$ cat config.mk
export PLATFORM = ihp-sg13g2
export DESIGN_NAME = decode_flat
export DESIGN_NICKNAME = d
export VERILOG_FILES = /design/src/rtl/decode_if.sv /design/src/rtl/decode.sv /design/src/flat_wrapper.sv
export SDC_FILE = /design/constraint.sdc
export NUM_CORES = 1
export LEC_CHECK = 0
export ABC_AREA = 1
export BUFFER_PORTS_ARGS = -buffer_cell sg13g2_buf_4
export CORE_ASPECT_RATIO = 1.25
export CORE_MARGIN = 20
export CORE_UTILIZATION = 54
export CTS_CLUSTER_SIZE = 7
export DETAILED_ROUTE_END_ITERATION = 10
export PLACE_DENSITY = 0.81
export SETUP_SLACK_MARGIN = 0.02
export SKIP_CTS_REPAIR_TIMING = 1
export SYNTH_ARGS = -nofsm -noshare
export SYNTH_HDL_FRONTEND = slang
export SYNTH_SLANG_ARGS = --single-unit
$ cat constraint.sdc
create_clock -name clock -period 2.9 [get_ports clock]
set_clock_uncertainty 0.2 [all_clocks]
set_input_delay 0.58 -clock clock [delete_from_list [all_inputs] [get_ports clock]]
set_output_delay 0.58 -clock clock [all_outputs]
set_load 0.005 [all_outputs]
$ cat src/rtl/decode_if.sv
`default_nettype none
// ============================================================================
//  Module      : decode_if
//  Description : Fetch-side and EX-side signal bundle of the swt16 DC stage.
//                master = upstream driver / observer, slave = decode stage.
//  Revision    : 1.0 - initial release
// ============================================================================
interface decode_if #(
    parameter int PC_WIDTH    = 12,
    parameter int INSTR_WIDTH = 16
);
    logic [INSTR_WIDTH-1:0] in_instr;
    logic [PC_WIDTH-1:0]    in_pc;
    logic                   in_flush;
    logic                   out_stall_fe;
    logic [3:0]             out_rf_addr1;
    logic [3:0]             out_rf_addr2;
    logic                   out_valid;
    logic [3:0]             out_op;
    logic [3:0]             out_rd;
    logic [3:0]             out_rs1;
    logic [3:0]             out_rs2;
    logic [15:0]            out_imm;
    logic [PC_WIDTH-1:0]    out_pc;

    modport master (
        output in_instr, in_pc, in_flush,
        input  out_stall_fe, out_rf_addr1, out_rf_addr2, out_valid,
               out_op, out_rd, out_rs1, out_rs2, out_imm, out_pc
    );

    modport slave (
        input  in_instr, in_pc, in_flush,
        output out_stall_fe, out_rf_addr1, out_rf_addr2, out_valid,
               out_op, out_rd, out_rs1, out_rs2, out_imm, out_pc
    );
endinterface
`default_nettype wire

$ cat src/rtl/decode.sv
`default_nettype none
// ============================================================================
//  Module      : decode
//  Description : swt16 DC stage. Splits 16-bit words into fields, assembles
//                two-word long-immediate ops, detects load-use hazards and
//                registers the result into the DC->EX pipeline register.
//  Revision    : 1.0 - initial release
// ============================================================================
module decode #(
    parameter int PC_WIDTH    = 12,
    parameter int INSTR_WIDTH = 16
) (
    input  wire logic clock,
    input  wire logic reset,
    decode_if.slave   bus
);

    typedef enum logic [0:0] {
        S_W0 = 1'b0,    // expecting a first word
        S_W1 = 1'b1     // expecting the imm16 word of a long op
    } state_t;

    localparam logic [3:0] c_OP_LOAD = 4'h4;

    state_t                 r_state;
    state_t                 w_state_nxt;

    logic                   r_valid;
    logic [3:0]             r_op;
    logic [3:0]             r_rd;
    logic [3:0]             r_rs1;
    logic [3:0]             r_rs2;
    logic [15:0]            r_imm;
    logic [PC_WIDTH-1:0]    r_pc;

    logic                   w_valid_nxt;
    logic [3:0]             w_op_nxt;
    logic [3:0]             w_rd_nxt;
    logic [3:0]             w_rs1_nxt;
    logic [3:0]             w_rs2_nxt;
    logic [15:0]            w_imm_nxt;
    logic [PC_WIDTH-1:0]    w_pc_nxt;

    // First word of a pending long op, held while its immediate arrives
    logic [3:0]             r_hold_op;
    logic [3:0]             r_hold_rd;
    logic [3:0]             r_hold_rs1;
    logic [3:0]             r_hold_rs2;
    logic [PC_WIDTH-1:0]    r_hold_pc;

    logic [3:0]             w_hold_op_nxt;
    logic [3:0]             w_hold_rd_nxt;
    logic [3:0]             w_hold_rs1_nxt;
    logic [3:0]             w_hold_rs2_nxt;
    logic [PC_WIDTH-1:0]    w_hold_pc_nxt;

    logic [INSTR_WIDTH-1:0] w_instr;
    logic                   w_is_nop;
    logic                   w_is_long;
    logic                   w_hazard;

    assign w_instr   = bus.in_instr;
    assign w_is_nop  = (w_instr == '0);
    assign w_is_long = (w_instr[15:14] == 2'b10);

    // A LOAD in EX whose destination feeds the word now in DC must wait a cycle;
    // the immediate word of a long op carries no register operands.
    assign w_hazard = (r_state == S_W0) && r_valid && (r_op == c_OP_LOAD) && !w_is_nop
                   && ((r_rd == w_instr[7:4]) || (r_rd == w_instr[3:0]));

    // A flush overrides the stall: the stalled word is being squashed anyway
    assign bus.out_stall_fe = w_hazard & ~bus.in_flush;
    assign bus.out_rf_addr1 = w_instr[7:4];
    assign bus.out_rf_addr2 = w_instr[3:0];

    assign bus.out_valid = r_valid;
    assign bus.out_op    = r_op;
    assign bus.out_rd    = r_rd;
    assign bus.out_rs1   = r_rs1;
    assign bus.out_rs2   = r_rs2;
    assign bus.out_imm   = r_imm;
    assign bus.out_pc    = r_pc;

    // Next-state and next DC->EX contents; defaults describe a bubble
    always_comb begin
        w_state_nxt    = r_state;
        w_valid_nxt    = 1'b0;
        w_op_nxt       = '0;
        w_rd_nxt       = '0;
        w_rs1_nxt      = '0;
        w_rs2_nxt      = '0;
        w_imm_nxt      = '0;
        w_pc_nxt       = '0;
        w_hold_op_nxt  = r_hold_op;
        w_hold_rd_nxt  = r_hold_rd;
        w_hold_rs1_nxt = r_hold_rs1;
        w_hold_rs2_nxt = r_hold_rs2;
        w_hold_pc_nxt  = r_hold_pc;

        if (bus.in_flush) begin
            w_state_nxt = S_W0;
        end else if (r_state == S_W1) begin
            w_valid_nxt = 1'b1;
            w_op_nxt    = r_hold_op;
            w_rd_nxt    = r_hold_rd;
            w_rs1_nxt   = r_hold_rs1;
            w_rs2_nxt   = r_hold_rs2;
            w_imm_nxt   = w_instr[15:0];
            w_pc_nxt    = r_hold_pc;
            w_state_nxt = S_W0;
        end else if (w_hazard) begin
            w_state_nxt = S_W0;
        end else if (w_is_long) begin
            w_hold_op_nxt  = w_instr[15:12];
            w_hold_rd_nxt  = w_instr[11:8];
            w_hold_rs1_nxt = w_instr[7:4];
            w_hold_rs2_nxt = w_instr[3:0];
            w_hold_pc_nxt  = bus.in_pc;
            w_state_nxt    = S_W1;
        end else begin
            w_valid_nxt = !w_is_nop;
            w_op_nxt    = w_instr[15:12];
            w_rd_nxt    = w_instr[11:8];
            w_rs1_nxt   = w_instr[7:4];
            w_rs2_nxt   = w_instr[3:0];
            w_imm_nxt   = {{12{w_instr[3]}}, w_instr[3:0]};
            w_pc_nxt    = bus.in_pc;
        end
    end

    // State, DC->EX pipeline register and long-op holding registers
    always_ff @(posedge clock or posedge reset) begin
        if (reset) begin
            r_state    <= S_W0;
            r_valid    <= 1'b0;
            r_op       <= '0;
            r_rd       <= '0;
            r_rs1      <= '0;
            r_rs2      <= '0;
            r_imm      <= '0;
            r_pc       <= '0;
            r_hold_op  <= '0;
            r_hold_rd  <= '0;
            r_hold_rs1 <= '0;
            r_hold_rs2 <= '0;
            r_hold_pc  <= '0;
        end else begin
            r_state    <= w_state_nxt;
            r_valid    <= w_valid_nxt;
            r_op       <= w_op_nxt;
            r_rd       <= w_rd_nxt;
            r_rs1      <= w_rs1_nxt;
            r_rs2      <= w_rs2_nxt;
            r_imm      <= w_imm_nxt;
            r_pc       <= w_pc_nxt;
            r_hold_op  <= w_hold_op_nxt;
            r_hold_rd  <= w_hold_rd_nxt;
            r_hold_rs1 <= w_hold_rs1_nxt;
            r_hold_rs2 <= w_hold_rs2_nxt;
            r_hold_pc  <= w_hold_pc_nxt;
        end
    end

endmodule
`default_nettype wire

$ cat src/flat_wrapper.sv
// flat-port wrapper written by rule: the top's interface ports become plain ports
module decode_flat 
#(
    parameter int PC_WIDTH    = 12,
    parameter int INSTR_WIDTH = 16
)
  (clock, reset, bus_in_instr, bus_in_pc, bus_in_flush, bus_out_stall_fe, bus_out_rf_addr1, bus_out_rf_addr2, bus_out_valid, bus_out_op, bus_out_rd, bus_out_rs1, bus_out_rs2, bus_out_imm, bus_out_pc);
  decode_if #(.PC_WIDTH(PC_WIDTH), .INSTR_WIDTH(INSTR_WIDTH)) bus_i ();
  input  wire logic clock;
  input  wire logic reset;
  input wire logic [$bits(bus_i.in_instr)-1:0] bus_in_instr;
  input wire logic [$bits(bus_i.in_pc)-1:0] bus_in_pc;
  input wire logic [$bits(bus_i.in_flush)-1:0] bus_in_flush;
  output wire logic [$bits(bus_i.out_stall_fe)-1:0] bus_out_stall_fe;
  output wire logic [$bits(bus_i.out_rf_addr1)-1:0] bus_out_rf_addr1;
  output wire logic [$bits(bus_i.out_rf_addr2)-1:0] bus_out_rf_addr2;
  output wire logic [$bits(bus_i.out_valid)-1:0] bus_out_valid;
  output wire logic [$bits(bus_i.out_op)-1:0] bus_out_op;
  output wire logic [$bits(bus_i.out_rd)-1:0] bus_out_rd;
  output wire logic [$bits(bus_i.out_rs1)-1:0] bus_out_rs1;
  output wire logic [$bits(bus_i.out_rs2)-1:0] bus_out_rs2;
  output wire logic [$bits(bus_i.out_imm)-1:0] bus_out_imm;
  output wire logic [$bits(bus_i.out_pc)-1:0] bus_out_pc;
  assign bus_i.in_instr = bus_in_instr;
  assign bus_i.in_pc = bus_in_pc;
  assign bus_i.in_flush = bus_in_flush;
  assign bus_out_stall_fe = bus_i.out_stall_fe;
  assign bus_out_rf_addr1 = bus_i.out_rf_addr1;
  assign bus_out_rf_addr2 = bus_i.out_rf_addr2;
  assign bus_out_valid = bus_i.out_valid;
  assign bus_out_op = bus_i.out_op;
  assign bus_out_rd = bus_i.out_rd;
  assign bus_out_rs1 = bus_i.out_rs1;
  assign bus_out_rs2 = bus_i.out_rs2;
  assign bus_out_imm = bus_i.out_imm;
  assign bus_out_pc = bus_i.out_pc;
  decode #(.PC_WIDTH(PC_WIDTH), .INSTR_WIDTH(INSTR_WIDTH)) u_core (.clock(clock), .reset(reset), .bus(bus_i));
endmodule
==> qor.csv, run 1 <==
stage,metric,value,unit
power,Peak VDD IR,2.811,mV
detailed_routing,antenna-violating nets left,0,
sta,Worst slew margin,86.59,%
detailed_routing,DR vias,2776,
finish,fin util,69.24,%
sta,final setup fails,0,
worst_setup_path,"Req. time, crit path",2120,ps
logic_synthesis,Seq cells post-synth,74,
clock_tree,clock latency on the worst-skew pair,330,ps
finish,Final #Nets,497,
power,Power Density,314.3,mW/mm^2
global_routing,number of global-route vias before repair,2708,
clock_tree,CTS tree,done,
logic_synthesis,"Seq/Total Area, Yosys",57.88,%
power,LEAKAGE,276.9,nW
worst_setup_path,reg2reg start,u_core.bus.out_rd[0]$_DFF_PP0_,
logic_synthesis,synth unique cells,20,
logic_synthesis,dominant cell type by area after synthesis,dfrbpq_1,
finish,Layout area overhead,24.36,%
logic_synthesis,Post-Syn Nets,380,
finish,multi-input logic area,0.002128,mm^2
floorplan,Die Span X,136.3,um
placed_design,Final HPWL DP,9.394,mm
global_routing,first-pass GRT wire length,18.26,mm
worst_setup_path,reg2reg path depth,11,
logic_synthesis,Ys Warns,1,
detailed_routing,Initial DRC Count,135,
detailed_routing,DRC,0,
global_routing,Overflow after GRT,0,
floorplan,n_taps,0,
hold_path,Hold Path End,u_core.r_hold_op[2]$_DFFE_PP0P_,
finish,share of cells above drive strength 1,30.00,%
detailed_routing,WL per Instance,25.57,um
sta,Worst Tran Pin Value,336.2,ps
detailed_routing,drt total wl,12.02,mm
finish,ant diodes,0,
hold_path,hold_sp,u_core.r_hold_op[2]$_DFFE_PP0P_,
global_routing,antenna violations before repair,0,
sta,Hold Fails Final Rpt,0,
floorplan,Die Ht,160.4,um
logic_synthesis,Post-Syn Area per Cell,17.95,um^2
global_routing,GRT Total Usage,7.689,%
placed_design,cell area after placement,0.007365,mm^2
worst_setup_path,crit end category,output port,
finish,Filler cells,520,
worst_setup_path,R2R setup slack,1050,ps
logic_synthesis,cells after synthesis,349,
clock_tree,Clock transition at path regs,30,ps
sta,Max Freq,0.4667,GHz
sta,final worst slack,757.1,ps
hold_path,hold crit path type,reg -> reg,
worst_setup_path,Worst EP arrival,1360,ps
clock_tree,Root Buffer,buf_4,
floorplan,initial cell density of the core,55.68,%
logic_synthesis,share of Yosys cell area claimed by the top area cell type,57.88,%
placed_design,Setup WS pre-CTS,611.9,ps
global_routing,Metal4 usage,0.1466,%
clock_tree,H-tree depth,4,
finish,Final Cell Area,0.007789,mm^2
placed_design,routability cong.,0.4896,
sta,worst hold slack,76.19,ps
worst_setup_path,Setup CP Type,in -> out,
worst_setup_path,endpoint of the worst register-to-register path,u_core.bus.out_pc[10]$_DFF_PP0_,
sta,min cycle time layout,2143,ps
floorplan,IO Pins,85,
detailed_routing,Via-to-Cell Ratio,5.906,
global_routing,GRT Metal3 Usage,10.33,%
floorplan,row cnt,31,
logic_synthesis,main area contributors after synthesis,"dfrbpq_1 (58%), nand2_1 (12%), nand4_1 (9.2%)",
clock_tree,Clock Sinks,74,
worst_setup_path,crit start category,input pin,
global_routing,Metal2 usage in global routing,21.40,%
sta,setup TNS,0,ps
placed_design,Port-buffer cells,84,
clock_tree,CTS buffer count,17,
hold_path,Hold Path Depth,2,
floorplan,Placeable Area,0.01125,mm^2
worst_setup_path,crit path max fanout,6,
clock_tree,clock buffer depth,2,
outcome,violated checks,fanout limit,
finish,Reg area,0.003625,mm^2
sta,max-fanout violation count,1,
global_routing,pin count of the biggest net entering global routing,17,
sta,fin. max-slew vios,0,
logic_synthesis,cell area after synthesis,0.006263,mm^2
detailed_routing,drt pass-1 iters,4,
sta,RSZ-0062 raised after global routing,false,
sta,Tcrit/Tclk final,73.89,%
outcome,status,"complete, but fails checks",
global_routing,GR peak layer,Metal2,
run,MaxCap Viol Count,0,
floorplan,die area,0.02187,mm^2
==> cells in the mapped netlist, drive strengths merged <==
| library cell | number |
|---|---|
| dfrbpq | 74 |
| nand3b | 2 |
| nand4 | 53 |
| nand2b | 1 |
| nand3 | 8 |
| inv | 10 |
| nor3 | 2 |
| buf | 32 |
| nor2 | 16 |
| a21oi | 4 |
| o21ai | 1 |
| xor2 | 8 |
| nand2 | 138 |
==> power breakdown <==
| part | total [mW] | internal (mW) | switching (mW) |
|---|---|---|---|
| Sequential | 1.54 | 1.51 | 0.0359 |
| Combinational | 0.218 | 0.113 | 0.105 |
| Clock | 0.688 | 0.422 | 0.267 |
==> critical path: stages <==
cell and delay, ps:
buf_4 80, xor2_1 110, nor2_1 90, nand2_1 80, nand2_2 40, nand3_1 160
nor2_1 110, buf_4 120
==> layer usage <==
metal | wire (um) | part of all wire (%)
Metal5 | 0 | 0
Metal3 | 4589 | 38
Metal2 | 7049 | 59
Metal4 | 378 | 3.1
==> worst max path at each step <==
stage / from / end / slack (ps) / depth (start not counted)
2_1_floorplan: reset / u_core.bus.out_imm[0]$_DFF_PP0_ / 620 / 1
3_3_place_gp: bus_in_instr[6] / u_core.r_hold_rs2[3]$_DFFE_PP0P_ / 650 / 12
3_5_place_dp: bus_in_instr[6] / u_core.r_hold_rs1[3]$_DFFE_PP0P_ / 610 / 12
4_1_cts: bus_in_instr[6] / bus_out_stall_fe / 750 / 8
5_1_grt: bus_in_instr[6] / bus_out_stall_fe / 660 / 8
6_report: bus_in_instr[6] / bus_out_stall_fe / 760 / 8
==> cells in the final DEF (no fill, tap or decap), types with 2 or more instances in the layout <==
cell	instances
nand4_1	53
inv_1	14
nand3_1	8
nand3b_1	2
nand2_1	105
buf_1	46
nor2_2	2
nor3_2	2
dfrbpq_1	74
nor2_1	14
xor2_1	8
inv_2	2
a21oi_1	3
buf_4	85
buf_8	16
nand2_2	33
==> cells by family (layout without fill, tap and decap cells) <==
kind of cell / Yosys count / in the layout / synth area share (%)
simple gates: 220 / 220 / 31.32
flops: 74 / 74 / 57.88
buf+inv: 42 / 163 / 8.140
xor+xnor: 8 / 8 / 1.854
compound gates: 5 / 5 / 0.8111
==> per-stage QoR <==
| step | total power [mW] | cells |
|---|---|---|
| global route | 2.530 | 470 |
| floorplan | 1.661 | 349 |
| detailed placement | 1.773 | 447 |
| global placement | 1.764 | 447 |
| CTS | 2.468 | 470 |
| finish | 2.448 | 470 |
==> sequential cells by signal (all words and copies together), names as in the netlist <==
signal and count:
u_core.bus.out_imm 16, u_core.bus.out_op 4, u_core.bus.out_pc 12, u_core.bus.out_rd 4
u_core.bus.out_rs1 4, u_core.bus.out_rs2 4, u_core.bus.out_valid 1, u_core.r_hold_op 4
u_core.r_hold_pc 12, u_core.r_hold_rd 4, u_core.r_hold_rs1 4, u_core.r_hold_rs2 4
u_core.r_state 1
==> final cells by class <==
class                   instances  share of cell area (%)
repair buffers                130                   19.94
inverters                      10                  0.7454
clock buffers                  17                   5.031
flip-flops and latches         74                   46.54
clock inverters                 6                  0.4193
multi-input cells             233                   27.32
Power figures use the tool's default switching activity.
==> run 2: changes to the inputs <==
==> constraint.sdc (replaced) <==
create_clock -name clock -period 2.2 [get_ports clock]
set_clock_uncertainty 0.2 [all_clocks]
set_input_delay 0.44 -clock clock [delete_from_list [all_inputs] [get_ports clock]]
set_output_delay 0.44 -clock clock [all_outputs]
set_load 0.005 [all_outputs]
==> run 2 against run 1 <==
  * Non-clock buffer count increased by 4
  * The run still ends with fanout limit unresolved
  * Cell area increased by 0.37%
  * Largest cell class unchanged
  * Global-route usage increased by 0.27 points
  * Final cell count increased by 0.85%
  * Worst setup slack got worse by 500 ps
  * Clock-buffer cell count unchanged
  * Combinational power increased by 32%
  * Die area unchanged
  * Total power increased by 32%
  * Register-to-register slack got worse by 520 ps
  * First-iteration DRC count increased by 14%
  * Sequential power increased by 32%
==> qor.csv, run 2 (synthesis gave the netlist of run 1 again) <==
stage,metric,value,unit
worst_setup_path,Setup CP Type,reg -> out,
placed_design,Final HPWL DP,9.762,mm
finish,Largest register FFs,16,
sta,fin. max-slew vios,0,
finish,share of cells above drive strength 1,29.75,%
finish,Filler cells,525,
worst_setup_path,Buffers & Inverters on Critical Path,1,
placed_design,routability cong.,0.4902,
power,Comb power frac,8.9,%
clock_tree,Root Buffer,buf_4,
outcome,status,"complete, but fails checks",
global_routing,number of global-route vias before repair,2760,
sta,Hold Fails Final Rpt,0,
worst_setup_path,Worst path slowest cell,dfrbpq_1,
sta,final worst slack,256.2,ps
power,Clock Power Share,28.0,%
sta,max-fanout violation count,1,
detailed_routing,Metal3 routed WL,4.661,mm
power,Switch Pwr,0.5334,mW
floorplan,Die Ht,160.4,um
clock_tree,clock buffer depth,2,
floorplan,IO Pins,85,
worst_setup_path,Crit path largest cell delay,210,ps
worst_setup_path,"critical path, cell by cell",xor2_1 -> nor2_1 -> nand2_1 -> nand2_2 -> nand3_1 -> nor2_1 -> buf_4,
clock_tree,Clock transition at path regs,30,ps
detailed_routing,Metal4 WL,206,um
global_routing,pin count of the biggest net entering global routing,17,
floorplan,row cnt,31,
worst_setup_path,"Req. time, crit path",1560,ps
detailed_routing,WL Metal2,7.332,mm
sta,setup TNS,0,ps
global_routing,Overflow after GRT,0,
detailed_routing,Via-to-Cell Ratio,5.821,
floorplan,n_taps,0,
worst_setup_path,crit start category,flip-flop,
detailed_routing,DRC,0,
detailed_routing,drt pass-1 iters,4,
placed_design,Setup WS pre-CTS,220.9,ps
floorplan,initial cell density of the core,55.68,%
sta,Max Freq,0.5145,GHz
detailed_routing,drt total wl,12.21,mm
sta,Worst slew margin,89.35,%
placed_design,placed cells,451,
floorplan,Placeable Area,0.01125,mm^2
clock_tree,CTS tree,done,
clock_tree,clock latency on the worst-skew pair,330,ps
clock_tree,CTS buffer count,17,
worst_setup_path,crit path max fanout,5,
sta,Worst Tran Pin Value,266.9,ps
hold_path,hold crit path type,in -> reg,
clock_tree,H-tree depth,4,
sta,Tcrit/Tclk final,88.36,%
clock_tree,Clock Sinks,74,
worst_setup_path,Crit path top cell by count,nor2_1,
global_routing,first-pass GRT wire length,18.90,mm
floorplan,Die Span X,136.3,um
global_routing,antenna violations before repair,0,
run,MaxCap Viol Count,0,
power,Peak VDD IR,4.491,mV
power,Int Pwr,2.690,mW
detailed_routing,DR vias,2759,
worst_setup_path,Worst EP arrival,1300,ps
worst_setup_path,Top delay family on crit path,simple AND/OR/NAND/NOR gates,
detailed_routing,Initial DRC Count,154,
outcome,violated checks,fanout limit,
finish,ant diodes,0,
sta,min cycle time layout,1944,ps
power,Tot Pwr,3.223,mW
finish,final std cells w/o fill,474,
power,Power Density,412.3,mW/mm^2
floorplan,die area,0.02187,mm^2
power,sw frac,16.55,%
finish,Layout area overhead,24.83,%
power,LEAKAGE,276.1,nW
power,sequential power share,63.0,%
finish,"commonest non-fill, non-tap cell in the layout",nand2_1,
detailed_routing,antenna-violating nets left,0,
detailed_routing,WL per Instance,25.75,um
finish,most frequent cells in the layout,"nand2_1 (105), buf_4 (85), dfrbpq_1 (74)",
worst_setup_path,crit end category,output port,
placed_design,Port-buffer cells,84,
finish,Final #Nets,501,
finish,fin util,69.50,%
sta,final setup fails,0,
global_routing,GRT Total Usage,7.960,%
sta,RSZ-0062 raised after global routing,false,
[run 2: metrics by stage]
stage | area, um^2 | hold slack, ps
finish | 7818 | 82.60
global route | 7818 | 56.29
CTS | 7818 | 65.14
detailed placement | 7394 | 79.82
global placement | 7394 | 74.06
floorplan | 6263 | 54.89
[run 2: path summary, 6_finish.rpt]
check	startpoint	end	slack (ps)	cells past startpoint
worst max-delay path	u_core.bus.out_rd[3]$_DFF_PP0_	bus_out_stall_fe	260	7
worst min-delay path	bus_in_pc[11]	u_core.bus.out_pc[11]$_DFF_PP0_	80	3
worst max register to register	u_core.bus.out_rd[3]$_DFF_PP0_	u_core.r_hold_rd[1]$_DFFE_PP0P_	530	10
worst min register to register	u_core.r_hold_rs1[1]$_DFFE_PP0P_	u_core.r_hold_rs1[1]$_DFFE_PP0P_	90	2
max in group asynchronous	reset	u_core.r_hold_op[2]$_DFFE_PP0P_	1040	4
min in group asynchronous	reset	u_core.r_hold_rs2[2]$_DFFE_PP0P_	200	2
[run 2: layout make-up]
type                            instances  area (um^2)  area share, %
Clock buffer                           17        391.9          5.013
Clock inverter                          6        32.66         0.4177
Inverter                               10        58.06         0.7426
Multi-Input combinational cell        233         2128          27.22
Sequential cell                        74         3625          46.37
Timing Repair Buffer                  134         1582          20.24
[run 2: routing by layer]
metal	share of wire [%]	GRT usage, %
Metal4	1.7	0.08377
Metal5	0.041	0
Metal2	60	22.62
Metal3	38	10.38
[run 2: power by group through the flow]
stage	combinational, mW	sequential, mW	clock, mW
6_report	0.288	2.03	0.903
5_1_grt	0.318	2.04	0.973
4_1_cts	0.293	2.03	0.921
3_5_place_dp	0.291	2.05	0
3_3_place_gp	0.282	2.04	0
2_1_floorplan	0.146	2.04	0
[run 2: tightest hold or removal path: stages]
cell,delay [ps]
buf_4,60
nand4_1,40
nand2_1,40
==> run 3: changes to the inputs <==
--- a/config.mk
+++ b/config.mk
@@ -12,6 +12,7 @@
 export CORE_UTILIZATION = 54
 export CTS_CLUSTER_SIZE = 7
 export DETAILED_ROUTE_END_ITERATION = 10
+export HOLD_SLACK_MARGIN = 0.1
 export PLACE_DENSITY = 0.81
 export SETUP_SLACK_MARGIN = 0.02
 export SKIP_CTS_REPAIR_TIMING = 1
==> run 3 against run 2 <==
  * The flow still finishes with violations (fanout limit)
  * Non-clock buffer count increased by 29
  * Largest cell class unchanged
  * Global-route usage stayed put
  * Critical path depth unchanged
  * Fmax is 1.6% higher
  * Cell area is 6.1% higher
  * Final cell count rose by 6.1%
==> qor.csv, run 3 (synthesis gave the netlist of run 1 again) <==
stage,metric,value,unit
finish,final std cells w/o fill,503,
detailed_routing,WL Metal2,7.578,mm
detailed_routing,drt pass-1 iters,4,
placed_design,Final HPWL DP,9.762,mm
worst_setup_path,Buffers & Inverters on Critical Path,1,
placed_design,Setup WS pre-CTS,220.9,ps
global_routing,pin count of the biggest net entering global routing,17,
worst_setup_path,crit start category,flip-flop,
sta,min cycle time layout,1914,ps
sta,Hold Fails Final Rpt,0,
finish,Final #Nets,530,
detailed_routing,DRC,0,
finish,"commonest non-fill, non-tap cell in the layout",nand2_1,
clock_tree,H-tree depth,4,
power,Peak VDD IR,3.341,mV
finish,ant diodes,0,
worst_setup_path,"critical path, cell by cell",xor2_1 -> nor2_1 -> nand2_1 -> nand2_2 -> nand3_1 -> nor2_1 -> buf_4,
clock_tree,CTS tree,done,
global_routing,antenna violations before repair,0,
outcome,status,"complete, but fails checks",
detailed_routing,Metal4 WL,542,um
floorplan,row cnt,31,
finish,Final Cell Area,0.008292,mm^2
hold_path,Hold Path Depth,2,
worst_setup_path,Top delay family on crit path,simple AND/OR/NAND/NOR gates,
floorplan,IO Pins,85,
power,LEAKAGE,257.6,nW
worst_setup_path,crit end category,output port,
sta,final setup fails,0,
detailed_routing,antenna-violating nets left,0,
global_routing,Overflow after GRT,0,
global_routing,number of global-route vias before repair,2760,
floorplan,Die Span X,136.3,um
worst_setup_path,Crit path top cell by count,nor2_1,
floorplan,Die Ht,160.4,um
detailed_routing,drt total wl,13.10,mm
finish,most frequent cells in the layout,"nand2_1 (105), buf_4 (85), dfrbpq_1 (74)",
detailed_routing,Max Used Layer,Metal5,
sta,Tcrit/Tclk final,86.98,%
detailed_routing,WL per Instance,26.04,um
placed_design,Port-buffer cells,84,
worst_setup_path,crit path max fanout,5,
power,Tot Pwr,3.263,mW
sta,Worst Tran Pin Value,266.9,ps
sta,max-fanout violation count,1,
worst_setup_path,Worst path slowest cell,dfrbpq_1,
clock_tree,Clock Sinks,74,
detailed_routing,Initial DRC Count,147,
global_routing,GRT Total Usage,7.960,%
power,Power Density,393.5,mW/mm^2
finish,Largest register FFs,16,
clock_tree,Clock transition at path regs,30,ps
run,MaxCap Viol Count,0,
detailed_routing,Metal3 routed WL,4.945,mm
worst_setup_path,reg2reg path depth,10,
finish,share of cells above drive strength 1,28.03,%
floorplan,Placeable Area,0.01125,mm^2
hold_path,hold crit path type,reg -> reg,
floorplan,n_taps,0,
floorplan,initial cell density of the core,55.68,%
clock_tree,clock buffer depth,2,
finish,Layout area overhead,32.39,%
sta,setup TNS,0,ps
clock_tree,CTS buffer count,17,
sta,Max Freq,0.5226,GHz
placed_design,cell area after placement,0.007394,mm^2
worst_setup_path,Setup CP Type,reg -> out,
outcome,violated checks,fanout limit,
placed_design,routability cong.,0.4902,
floorplan,die area,0.02187,mm^2
worst_setup_path,Crit path largest cell delay,210,ps
worst_setup_path,Critical Path Stages,7,
placed_design,placed cells,451,
sta,fin. max-slew vios,0,
global_routing,first-pass GRT wire length,18.90,mm
detailed_routing,Via-to-Cell Ratio,5.823,
sta,final worst slack,286.4,ps
clock_tree,Root Buffer,buf_4,
finish,Filler cells,487,
clock_tree,clock latency on the worst-skew pair,330,ps
detailed_routing,DR vias,2929,
worst_setup_path,"Req. time, crit path",1560,ps
worst_setup_path,Worst EP arrival,1270,ps
sta,RSZ-0062 raised after global routing,false,
sta,Worst slew margin,89.36,%
==> run 3: cell types whose count changed in the layout (fill, tap and decap cells not counted), sizes merged <==
cell | previous run | this run
dlygate4sd3 | 0 | 29
==> run 3: cell type report <==
cell class                      count  area, um^2  share of cell area (%)
Inverter                           10       58.06                  0.7002
Clock inverter                      6       32.66                  0.3939
Timing Repair Buffer              163        2056                   24.79
Clock buffer                       17       391.9                   4.726
Multi-Input combinational cell    233        2128                   25.67
Sequential cell                    74        3625                   43.72
==> run 3: report_power, final <==
part           switching, mW  total, mW  internal, mW
combinational          0.145      0.322         0.177
sequential            0.0485       2.03          1.98
clock                  0.352      0.907         0.555
total                  0.546       3.26          2.72
==> run 3: metrics by stage <==
step | utilization [%] | hold WS (ps)
floorplan | - | 54.89
finish | 73.71 | 88.93
global placement | 65.73 | 74.06
detailed placement | 65.73 | 79.82
global route | 73.71 | 102.5
CTS | 69.50 | 65.14
==> run 3: path summary, 6_finish.rpt <==
| check | to | slack (ps) | from |
|---|---|---|---|
| worst max-delay path | bus_out_stall_fe | 290 | u_core.bus.out_rd[3]$_DFF_PP0_ |
| worst min-delay path | u_core.r_hold_rs1[1]$_DFFE_PP0P_ | 90 | u_core.r_hold_rs1[1]$_DFFE_PP0P_ |
| worst max register to register | u_core.r_hold_rs1[3]$_DFFE_PP0P_ | 520 | u_core.bus.out_rd[3]$_DFF_PP0_ |
| worst min register to register | u_core.r_hold_rs1[1]$_DFFE_PP0P_ | 90 | u_core.r_hold_rs1[1]$_DFFE_PP0P_ |
| max in group asynchronous | u_core.r_hold_op[2]$_DFFE_PP0P_ | 1030 | reset |
| min in group asynchronous | u_core.r_hold_pc[0]$_DFFE_PP0P_ | 210 | reset |
==> run 3: per-layer routing <==
metal | up-vias | global-route usage (%)
Metal4 | 2 | 0.08377
Metal2 | 1313 | 22.62
Metal1 | 1519 | -
Metal3 | 95 | 10.38
Metal5 | - | 0
==> run 3: worst min-delay path: stages, from the launching register on <==
cell	delay, ps
dfrbpq_1	180
nand2_2	40
nand2_1	40
